$ cat config.mk
export PLATFORM = asap7
export DESIGN_NAME = elastic_credit_sender
export DESIGN_NICKNAME = d
export VERILOG_FILES = /design/src/rtl/elastic_credit_sender.sv
export SDC_FILE = /design/constraint.sdc
export NUM_CORES = 1
export LEC_CHECK = 0
export BUFFER_PORTS_ARGS = -buffer_cell BUFx2_ASAP7_75t_R
export CORE_MARGIN = 2
export CORE_UTILIZATION = 50
export CORNER = TC
export CTS_CLUSTER_DIAMETER = 10
export DETAILED_ROUTE_END_ITERATION = 8
export PLACE_DENSITY = 0.91
export SYNTH_ARGS = -nofsm -noshare
export SYNTH_HDL_FRONTEND = slang
export SYNTH_SLANG_ARGS = --single-unit
$ cat constraint.sdc
# times in ps, capacitances in fF
create_clock -name clk -period 580 [get_ports clk]
set_input_delay 0 -clock clk [delete_from_list [all_inputs] [get_ports clk]]
set_output_delay 0 -clock clk [all_outputs]
set_load 0.5 [all_outputs]
$ cat src/rtl/elastic_credit_sender.sv
// Credit-based sender: forwards valid/ready tokens as registered valid-only pulses.
// Optional sticky overflow flag via ELASTIC_CREDIT_SENDER_CREDIT_CHECK_EN.
module elastic_credit_sender #(
    parameter int DATA_SIZE = 32,
    parameter int CREDITS   = 8,
    localparam int CW       = $clog2(CREDITS + 1)
) (
    input  logic                 clk,
    input  logic                 rst,
    input  logic [DATA_SIZE-1:0] data_in,
    input  logic                 valid_in,
    output logic                 ready_in,
    output logic [DATA_SIZE-1:0] data_out,
    output logic                 valid_out,
    input  logic                 credit_in,
    output logic [CW-1:0]        credit_count,
`ifdef ELASTIC_CREDIT_SENDER_CREDIT_CHECK_EN
    output logic                 credit_err,
`endif
    output logic                 idle
);

    localparam logic [CW-1:0] MAX = CW'(CREDITS);

    logic send;
    logic full;
    logic overflow;

    assign full     = (credit_count == MAX);
    assign ready_in = (credit_count != '0);
    assign send     = valid_in & ready_in;
    assign overflow = credit_in & ~send & full;
    assign idle     = full & ~valid_out;

    always_ff @(posedge clk or posedge rst) begin
        if (rst) begin
            valid_out <= 1'b0;
            data_out  <= '0;
        end else begin
            valid_out <= send;
            if (send)
                data_out <= data_in;
        end
    end

    // A credit arriving while full is dropped so the count saturates.
    always_ff @(posedge clk or posedge rst) begin
        if (rst) begin
            credit_count <= MAX;
        end else begin
            unique case ({send, credit_in})
                2'b10:   credit_count <= credit_count - 1'b1;
                2'b01:   if (!full) credit_count <= credit_count + 1'b1;
                default: credit_count <= credit_count;
            endcase
        end
    end

`ifdef ELASTIC_CREDIT_SENDER_CREDIT_CHECK_EN
    always_ff @(posedge clk or posedge rst) begin
        if (rst)
            credit_err <= 1'b0;
        else if (overflow)
            credit_err <= 1'b1;
    end
`else
    logic unused_overflow;
    assign unused_overflow = overflow;
`endif

endmodule

==> metrics.csv, run 1 <==
stage,metric,value,unit
global_routing,"Remaining Overflow, GRT",0,
sta,Max Slew Vio Count,0,
global_routing,number of global-route vias before repair,2012,
clock_tree,clk root buf,BUFx2,
global_routing,GRT busiest layer,M3,
sta,Rel. slew slack,0.282,
sta,Tmin final,366,ps
floorplan,Initial Util,0.519,
worst_hold_path,Worst Hold Path Cells,4,
global_routing,Total GRT Usage,0.0623,
worst_setup_path,Reg-to-Reg End,credit_count[2]$_DFFE_PP0P_,
worst_hold_path,Min-Delay Startpoint,data_in[9],
worst_setup_path,reg2reg path depth,7,
logic_synthesis,share of flip-flops with an asynchronous set or reset,1.00,
logic_synthesis,Area contributors post-synth,"DFFASRHQNx1, OA21x2, OR3x1",
placed_design,Port Buf Inserts,74,
sta,RSZ-0062 raised after global routing,no,
route,first drt pass iteration count,3,
logic_synthesis,"Top FF cell, synth",DFFASRHQNx1,
route,final WL,645,um
placed_design,dpl cells,331,
worst_setup_path,reg2reg start,credit_count[1]$_DFFE_PP0P_,
power_and_ir_drop,leakage,24.1,nW
placed_design,GPL Wtd Cong,0.535,
worst_hold_path,worst min-delay path class,primary input to flop,
cells_and_area,Antenna Cells,0,
clock_tree,"Clk pin slew, worst setup/hold paths",30,ps
clock_tree,Skew-Pair Late Insertion Delay,50,ps
clock_tree,H-tree Lvls,2,
logic_synthesis,share of the synthesized area in the top cell type,0.536,
worst_setup_path,WP data required,616,ps
route,"antenna viol nets, final",0,
sta,worst hold slack,2.56,ps
global_routing,largest net degree at the start of global routing,36,
global_routing,grt M4 use,0.0334,
worst_setup_path,flop2flop setup slack,214,ps
worst_setup_path,Critical Path AT,401,ps
logic_synthesis,Syn. warnings,1,
sta,Setup Skew,3.70,ps
worst_setup_path,critical path launch point type,flop,
sta,Slew @ Worst Pin,230,ps
logic_synthesis,count of different cell masters after synthesis,25,
logic_synthesis,Seq cells post-synth,37,
cells_and_area,fraction of layout cells with a size suffix above 1,0.489,
worst_setup_path,Critical-path top delay cell,AND4x2,
cells_and_area,non-filler instance count after layout,375,
sta,final setup vio count,0,
sta,post-route setup TNS,0,ps
worst_setup_path,WS Path Type,flop to flop,
clock_tree,Max clock buf depth,2,
power_and_ir_drop,Tot Pwr,0.283,mW
cells_and_area,post-layout util,0.731,
clock_tree,post-CTS setup buffer count,0,
logic_synthesis,register area share after synthesis,0.536,
sta,period utilization,0.630,
cells_and_area,fin nets,361,
floorplan,DIE HEIGHT,11.2,um
power_and_ir_drop,power per cell area,7670,nW/um2
global_routing,first-pass GRT wire length,995,um
sta,Max Fclk,2.74,GHz
placed_design,Final HPWL DP,451,um
cells_and_area,post-synthesis to final-layout area growth,40.7,%
clock_tree,CTS Buf Count,5,
worst_setup_path,Worst setup EP type,flop,
floorplan,Die Width,11.2,um
job,Max Cap Viol,0,
route,DR WL/cell,1.72,um
clock_tree,Clock Sinks,37,
sta,Fin. Hold Viols,0,
logic_synthesis,Syn Area/Cell,0.146,um2
logic_synthesis,Syn Std Cell Area,26.2,um2
global_routing,M2 Usage GRT,0.116,
route,DRC Markers,0,
worst_hold_path,Hold Crit Endpoint,data_out[9]$_DFFE_PP0P_,
route,vias per inst,5.59,
cells_and_area,fill cell count,266,
floorplan,die area,126,um2
global_routing,grt M3 use,0.126,
worst_setup_path,"Max FO, Critical Path",35,
logic_synthesis,Synth area leader,DFFASRHQNx1,
floorplan,core area,50.4,um2
logic_synthesis,"count leader, synth",INVx1,
worst_setup_path,"Critical Path, Cell by Cell",AND4x2 > OAI21x1 > INVx1 > FAx1 > NOR2x1 > AO221x1 > XNOR2x1,
route,Vias,2095,
floorplan,Cell Rows,26,
route,DR iter-0 viols,53,
logic_synthesis,Commonest cells post-synth,"INVx1, DFFASRHQNx1, OA21x2, OR3x1, BUFx2",
logic_synthesis,cell count after synthesis,179,
status,status,"complete, no violations",
power_and_ir_drop,Peak VDD IR,1680,uV
clock_tree,CTS tree,built,
floorplan,Top Ports,75,
worst_setup_path,"slowest stage delay, CP",104,ps
flip-flops by register name (all words and copies together), names as in the netlist:
name / count
credit_count: 4
data_out: 32
valid_out: 1
metrics by stage:
step / setup WS (ps) / cell area [um2]
finish: 214 / 36.8
global placement: 221 / 33.5
CTS: 216 / 36.6
global route: 203 / 36.8
detailed placement: 213 / 33.5
floorplan: 295 / 27.8
where the power goes:
part | internal, mW | total [mW] | switching, mW
Sequential | 0.105 | 0.122 | 0.0170
Combinational | 0.0677 | 0.123 | 0.0553
Clock | 0.0160 | 0.0381 | 0.0221
metal layers:
metal  part of all wire  routed length, um
M7                    0                  0
M2                 0.32                204
M6                    0                  0
M3                 0.48                307
M4                 0.13                 82
M5                0.078                 50
worst max-delay path by stage:
| stage | startpoint | end | slack, ps | depth (start not counted) |
|---|---|---|---|---|
| after global placement | credit_count[1]$_DFFE_PP0P_ | credit_count[2]$_DFFE_PP0P_ | 221 | 7 |
| after global routing | credit_count[1]$_DFFE_PP0P_ | credit_count[2]$_DFFE_PP0P_ | 203 | 7 |
| final | credit_count[1]$_DFFE_PP0P_ | credit_count[2]$_DFFE_PP0P_ | 214 | 7 |
| after floorplan | credit_count[1]$_DFFE_PP0P_ | credit_count[2]$_DFFE_PP0P_ | 295 | 8 |
| after CTS | credit_count[1]$_DFFE_PP0P_ | credit_count[2]$_DFFE_PP0P_ | 216 | 7 |
| after detailed placement | credit_count[1]$_DFFE_PP0P_ | credit_count[2]$_DFFE_PP0P_ | 213 | 7 |
critical path: cells and delay by family (launching register included):
kind / cells / cell delay [ps]
AOI/OAI and AO/OA: 2 / 55
xor gates and xnor gates: 1 / 23
adders and majority gates: 1 / 25
buffers and inverters: 1 / 21
DFF: 1 / 103
and+or+nand+nor: 2 / 121
what timing repair did:
item,in CTS,in global routing
hold endpoints to repair,48,3
hold buffers,35,3
resized for setup,0,0
placed cells by master, fill, tap and decap left out:
cell / netlist / routed
XNOR2x2: 2 / 2
AND3x1: 3 / 3
OR2x6: 1 / 1
NOR2x1: 1 / 1
OAI22x1: 1 / 1
XNOR2x1: 1 / 1
AND4x1: 2 / 2
TIEHIx1: 1 / 37
OAI21x1: 2 / 2
INVx1: 42 / 42
FAx1: 1 / 1
OR3x1: 33 / 33
AO221x1: 1 / 1
XOR2x2: 1 / 1
NAND2x1: 2 / 2
BUFx3: 0 / 1
NAND3x1: 1 / 1
OA21x2: 33 / 33
BUFx2: 6 / 117
AND4x2: 1 / 1
DFFASRHQNx1: 37 / 37
BUFx10: 0 / 1
INVx5: 1 / 1
OR4x1: 1 / 1
final cells by class:
type | instances | area, um2 | share of cell area
clock buffer | 6 | 0.569 | 0.0154
inverter | 43 | 1.94 | 0.0526
multi-input combinational | 87 | 8.92 | 0.242
sequential | 37 | 14.0 | 0.381
tap | 52 | 1.52 | 0.0412
tie | 37 | 1.62 | 0.0439
timing repair buffer | 113 | 8.25 | 0.224
cell families after synthesis:
kind of cell,count (synthesis),synth area share
adder cells (fa/ha/maj),1,0.00780
AND/OR/NAND/NOR,45,0.159
flip-flops,37,0.536
XOR/XNOR,4,0.0251
other,1,0.00167
AO/OA/AOI/OAI,37,0.149
buffers and inverters,54,0.122
No activity file was read; power rests on OpenSTA's default activity.
==> run 2: changes to the inputs <==
clock period = 370 ps   (was 580 ps; I/O delays follow)
==> run 2 against run 1 <==
  * Clock power rose by 110%
  * Non-clock buffer count increased by 27
  * Combinational power up 68%
  * Register-to-register slack worse by 140 ps
  * Count of clock-buffer cells in the layout grew 2
  * Clock skew rose by 0.94 ps
  * Hold slack worse by 1.6 ps
  * Critical path type unchanged
==> metrics.csv, run 2 (synthesized netlist as in run 1, its figures left out) <==
stage,metric,value,unit,change
clock_tree,Max clock buf depth,2,,unchanged
route,final WL,690,um,+7.0%
power_and_ir_drop,leakage,26.6,nW,+10%
worst_setup_path,Critical Path AT,335,ps,-67 ps
clock_tree,Skew-Pair Late Insertion Delay,52,ps,+2 ps
worst_setup_path,Worst setup EP type,flop,,
cells_and_area,"Most flops, register",data_out,,
global_routing,largest net degree at the start of global routing,35,,-2.8%
global_routing,first-pass GRT wire length,1.05,mm,+5.6%
floorplan,Die Width,11.2,um,unchanged
power_and_ir_drop,Seq pwr share,0.392,,-0.038
sta,Max Fclk,3.36,GHz,+23%
floorplan,core area,50.4,um2,unchanged
placed_design,Port Buf Inserts,74,,unchanged
job,Max Cap Viol,0,,unchanged
global_routing,Total GRT Usage,0.0657,,+0.00338
worst_hold_path,worst min-delay path class,primary input to flop,,
clock_tree,post-CTS setup buffer count,0,,unchanged
floorplan,Initial Util,0.519,,unchanged
route,"antenna viol nets, final",0,,unchanged
cells_and_area,Antenna Cells,0,,unchanged
sta,final setup vio count,0,,unchanged
power_and_ir_drop,Clock power frac,0.171,,+0.036
clock_tree,Clock Sinks,37,,unchanged
route,DR iter-0 viols,97,,+83%
power_and_ir_drop,Peak VDD IR,3050,uV,+81%
sta,Rel. slew slack,0.403,,+0.120
route,vias per inst,5.69,,+1.9%
floorplan,Top Ports,75,,unchanged
clock_tree,CTS tree,built,,
clock_tree,CTS Buf Count,5,,unchanged
clock_tree,H-tree Lvls,2,,unchanged
cells_and_area,Largest register FFs,32,,unchanged
clock_tree,post-CTS resize count,0,,unchanged
route,DRC Markers,0,,unchanged
worst_setup_path,critical path launch point type,flop,,
clock_tree,hold buffers post-CTS,56,,+60%
worst_setup_path,WS Path Type,flop to flop,,
power_and_ir_drop,sw power,0.155,mW,+64%
route,first drt pass iteration count,4,,+1
power_and_ir_drop,power per cell area,12100,nW/um2,+57%
sta,post-route setup TNS,0,ps,unchanged
route,Vias,2299,,+9.7%
placed_design,GPL Wtd Cong,0.538,,+0.50%
sta,Tmin final,297,ps,-68.2 ps
cells_and_area,"commonest non-fill, non-tap cells in the layout","BUFx2, INVx1, DFFASRHQNx1, TIEHIx1",,
power_and_ir_drop,Tot Pwr,0.474,mW,+68%
sta,RSZ-0062 raised after global routing,no,,
clock_tree,"Clk pin slew, worst setup/hold paths",33,ps,+2 ps
global_routing,"Remaining Overflow, GRT",0,,unchanged
sta,Setup Skew,4.63,ps,+0.936 ps
sta,Max Slew Vio Count,0,,unchanged
cells_and_area,post-synthesis to final-layout area growth,49.7,%,
global_routing,number of global-route vias before repair,2204,,+9.5%
power_and_ir_drop,Comb pwr share,0.437,,+0.002
placed_design,Final HPWL DP,470,um,+4.3%
cells_and_area,FF/Latch Area,14.0,um2,unchanged
worst_setup_path,WP data required,407,ps,-208 ps
floorplan,Cell Rows,26,,unchanged
cells_and_area,"most common cell after layout, fill and taps aside",BUFx2,,
cells_and_area,area of the multi-input gates,8.92,um2,unchanged
cells_and_area,fraction of layout cells with a size suffix above 1,0.531,,+0.0421
sta,Fin. Hold Viols,0,,unchanged
cells_and_area,fin nets,388,,+7.5%
worst_setup_path,"Max FO, Critical Path",34,,-2.9%
power_and_ir_drop,switching share of power,0.326,,-0.00744
floorplan,die area,126,um2,unchanged
cells_and_area,fill cell count,233,,-12%
power_and_ir_drop,internal power,0.319,mW,+69%
cells_and_area,largest registers,"data_out x32, credit_count x4, valid_out x1",,
clock_tree,clk root buf,BUFx2,,
sta,period utilization,0.804,,+0.173
status,status,"complete, no violations",,
floorplan,DIE HEIGHT,11.2,um,unchanged
sta,Slew @ Worst Pin,191,ps,-38.5 ps
route,DR WL/cell,1.71,um,-0.70%
==> run 2: layout make-up <==
class                   instances  area share
well taps                      52      0.0387
flip-flops and latches         37       0.358
tie cells                      37      0.0413
repair buffers                140       0.262
multi-input cells              87       0.228
inverters                      43      0.0495
clock buffers                   8      0.0234
==> run 2: power by group through the flow <==
stage / Combinational [mW] / Sequential (mW) / Clock [mW]
2_1_floorplan: 0.146 / 0.186 / 0
3_3_place_gp: 0.193 / 0.188 / 0
3_5_place_dp: 0.196 / 0.189 / 0
4_1_cts: 0.207 / 0.185 / 0.0819
5_1_grt: 0.219 / 0.188 / 0.0842
6_report: 0.207 / 0.186 / 0.0811
==> run 2: critical path, cell delays in order (launching register included) <==
cell,delay [ps]
DFFASRHQNx1,94
AND4x2,47
BUFx3,45
OR2x6,42
AO221x1,29
XNOR2x1,23
==> run 2: per-layer routing <==
metal | wire, um | GRT usage | vias up
M7 | 0 | 0 | -
M6 | 0 | 0 | 0
M5 | 57 | 0.0300 | 0
M4 | 93 | 0.0359 | 46
M3 | 335 | 0.140 | 195
M2 | 204 | 0.115 | 1188
M1 | - | - | 870
==> run 2: worst paths after layout <==
check,from,endpoint,slack (ps),cells after the start
setup / recovery,credit_count[0]$_DFFE_PP0P_,credit_count[2]$_DFFE_PP0P_,73,5
hold / removal,data_in[9],data_out[9]$_DFFE_PP0P_,1,4
hold reg to reg,data_out[16]$_DFFE_PP0P_,data_out[16]$_DFFE_PP0P_,70,2
max in group asynchronous,rst,data_out[4]$_DFFE_PP0P_,261,4
setup reg to reg,credit_count[0]$_DFFE_PP0P_,credit_count[2]$_DFFE_PP0P_,73,5
min in group asynchronous,rst,data_out[25]$_DFFE_PP0P_,6,3
==> run 2: stage by stage <==
stage	hold WS (ps)	instance area [um2]	std cells	setup WS [ps]	util
5_1_grt	-0.0907	39.2	404	66.9	0.778
4_1_cts	0.00398	38.8	398	71.8	0.769
3_5_place_dp	46.3	33.8	334	68.9	0.670
3_3_place_gp	45.8	33.8	334	73.8	0.670
2_1_floorplan	26.9	27.8	215	84.9	-
6_report	0.986	39.2	404	72.6	0.778
==> run 3: changes to the inputs <==
clock period = 310 ps   (was 370 ps; I/O delays follow)
==> run 3 against run 2 <==
  * Cell count fell by 5.9%
  * Largest cell class unchanged
  * Core utilization fell by 3.7 points
  * First-iteration DRC count fell by 56%
  * Design area fell by 4.7%
  * Total power rose by 15%
  * Sequential cell count did not move
  * Non-clock buffer count fell by 22
  * Combinational power rose by 27%
  * Wire length fell by 3.0%
  * Register-to-register slack got worse by 37 ps
  * Largest power group unchanged
  * Critical path depth did not move
==> metrics.csv, run 3 (synthesized netlist as in run 1, its figures left out) <==
stage,metric,value,unit,change
job,Max Cap Viol,0,,unchanged
power_and_ir_drop,Tot Pwr,0.545,mW,+15%
cells_and_area,"most common cell after layout, fill and taps aside",BUFx2,,
clock_tree,post-CTS setup buffer count,0,,unchanged
floorplan,Top Ports,75,,unchanged
cells_and_area,FF/Latch Area,14.0,um2,unchanged
cells_and_area,Largest register FFs,32,,unchanged
cells_and_area,fraction of layout cells with a size suffix above 1,0.497,,-0.0343
cells_and_area,largest registers,"data_out x32, credit_count x4, valid_out x1",,
sta,Setup Skew,4.30,ps,-0.328 ps
floorplan,Cell Rows,26,,unchanged
cells_and_area,"commonest non-fill, non-tap cells in the layout","BUFx2, INVx1, DFFASRHQNx1, TIEHIx1",,
worst_setup_path,WS Path Type,flop to flop,,
floorplan,die area,126,um2,unchanged
floorplan,Die Width,11.2,um,unchanged
clock_tree,clk root buf,BUFx2,,
sta,Rel. slew slack,0.554,,+0.151
floorplan,core area,50.4,um2,unchanged
route,DR iter-0 viols,43,,-56%
worst_setup_path,"Max FO, Critical Path",34,,unchanged
cells_and_area,fin nets,366,,-5.7%
route,DR WL/cell,1.76,um,+3.1%
sta,Slew @ Worst Pin,143,ps,-48.3 ps
route,"antenna viol nets, final",0,,unchanged
clock_tree,Clock Sinks,37,,unchanged
route,vias per inst,5.84,,+2.6%
global_routing,first-pass GRT wire length,1.08,mm,+2.8%
sta,period utilization,0.887,,+0.0829
cells_and_area,area of the multi-input gates,8.92,um2,unchanged
worst_setup_path,Critical Path AT,308,ps,-27 ps
sta,Max Fclk,3.64,GHz,+8.2%
sta,final setup vio count,0,,unchanged
route,final WL,669,um,-3.0%
floorplan,DIE HEIGHT,11.2,um,unchanged
power_and_ir_drop,Peak VDD IR,4310,uV,+42%
sta,RSZ-0062 raised after global routing,no,,
sta,Tmin final,275,ps,-22.5 ps
route,first drt pass iteration count,3,,-1
clock_tree,H-tree Lvls,2,,unchanged
worst_hold_path,worst min-delay path class,primary input to flop,,
worst_setup_path,flop2flop setup slack,35,ps,-37 ps
placed_design,Final HPWL DP,475,um,+0.98%
clock_tree,post-CTS resize count,0,,unchanged
power_and_ir_drop,power per cell area,14600,nW/um2,+21%
floorplan,Initial Util,0.519,,unchanged
clock_tree,CTS tree,built,,
cells_and_area,Antenna Cells,0,,unchanged
clock_tree,hold buffers post-CTS,35,,-38%
worst_setup_path,WP data required,343,ps,-64 ps
cells_and_area,fill cell count,249,,+6.9%
global_routing,largest net degree at the start of global routing,35,,unchanged
route,Vias,2219,,-3.5%
clock_tree,Max clock buf depth,2,,unchanged
worst_setup_path,critical path launch point type,flop,,
clock_tree,"Clk pin slew, worst setup/hold paths",31,ps,about the same
cells_and_area,post-synthesis to final-layout area growth,42.6,%,
status,status,"complete, no violations",,
placed_design,Port Buf Inserts,74,,unchanged
route,DRC Markers,0,,unchanged
power_and_ir_drop,leakage,24.9,nW,-6.4%
global_routing,Total GRT Usage,0.0665,,+0.000824
sta,Fin. Hold Viols,0,,unchanged
global_routing,"Remaining Overflow, GRT",0,,unchanged
sta,post-route setup TNS,0,ps,unchanged
global_routing,number of global-route vias before repair,2200,,-0.18%
cells_and_area,"Most flops, register",data_out,,
sta,Max Slew Vio Count,0,,unchanged
clock_tree,CTS Buf Count,5,,unchanged
worst_setup_path,Worst setup EP type,flop,,
placed_design,GPL Wtd Cong,0.527,,-2.0%
clock_tree,Skew-Pair Late Insertion Delay,50,ps,-2 ps
## run 3: cell count changes in the layout (fill, tap and decap cells not counted), sizes merged
| cell | previous run | this run |
|---|---|---|
| BUF | 148 | 124 |
## run 3: worst max-delay path: stages (launching register included)
cell and delay [ps]:
DFFASRHQNx1 64, AND4x2 41, BUFx3 47, OR2x6 42, AO221x1 29, XNOR2x1 23
## run 3: path summary, 6_finish.rpt
check	startpoint	to	depth (start not counted)
max	credit_count[1]$_DFFE_PP0P_	credit_count[2]$_DFFE_PP0P_	5
min	data_in[31]	data_out[31]$_DFFE_PP0P_	4
max reg2reg	credit_count[1]$_DFFE_PP0P_	credit_count[2]$_DFFE_PP0P_	5
min reg2reg	data_out[29]$_DFFE_PP0P_	data_out[29]$_DFFE_PP0P_	2
max in group asynchronous	rst	credit_count[3]$_DFFE_PP1P_	5
min in group asynchronous	rst	data_out[13]$_DFFE_PP0P_	4
## run 3: area by class of cell
| type | instances | area share |
|---|---|---|
| timing repair buffer | 118 | 0.235 |
| inverter | 43 | 0.0519 |
| multi-input combinational | 87 | 0.239 |
| sequential | 37 | 0.375 |
| tie | 37 | 0.0433 |
| clock buffer | 6 | 0.0152 |
| tap | 52 | 0.0406 |
## run 3: metal layers
metal	vias to the layer above	track usage	routed length, um
M1	824	-	-
M2	1165	0.127	207
M3	185	0.136	327
M4	45	0.0321	84
M5	0	0.0307	50
M6	0	0	0
M7	-	0	0
## run 3: report_power, final
| group | leakage (nW) | switching [mW] | internal [mW] |
|---|---|---|---|
| Combinational | 17.4 | 0.125 | 0.137 |
| Sequential | 6.87 | 0.0156 | 0.196 |
| Clock | 0.648 | 0.0415 | 0.0301 |
## run 3: through the flow
| step | setup WS [ps] | cell area [um2] | hold slack [ps] | cells | utilization |
|---|---|---|---|---|---|
| 2_1_floorplan | 24.9 | 27.8 | 26.9 | 215 | - |
| 3_3_place_gp | 50.4 | 34.1 | 36.7 | 337 | 0.676 |
| 3_5_place_dp | 43.0 | 34.1 | 37.8 | 337 | 0.676 |
| 4_1_cts | 42.2 | 37.2 | 1.29 | 378 | 0.738 |
| 5_1_grt | 31.2 | 37.4 | 0.179 | 380 | 0.741 |
| 6_report | 35.2 | 37.4 | 2.51 | 380 | 0.741 |
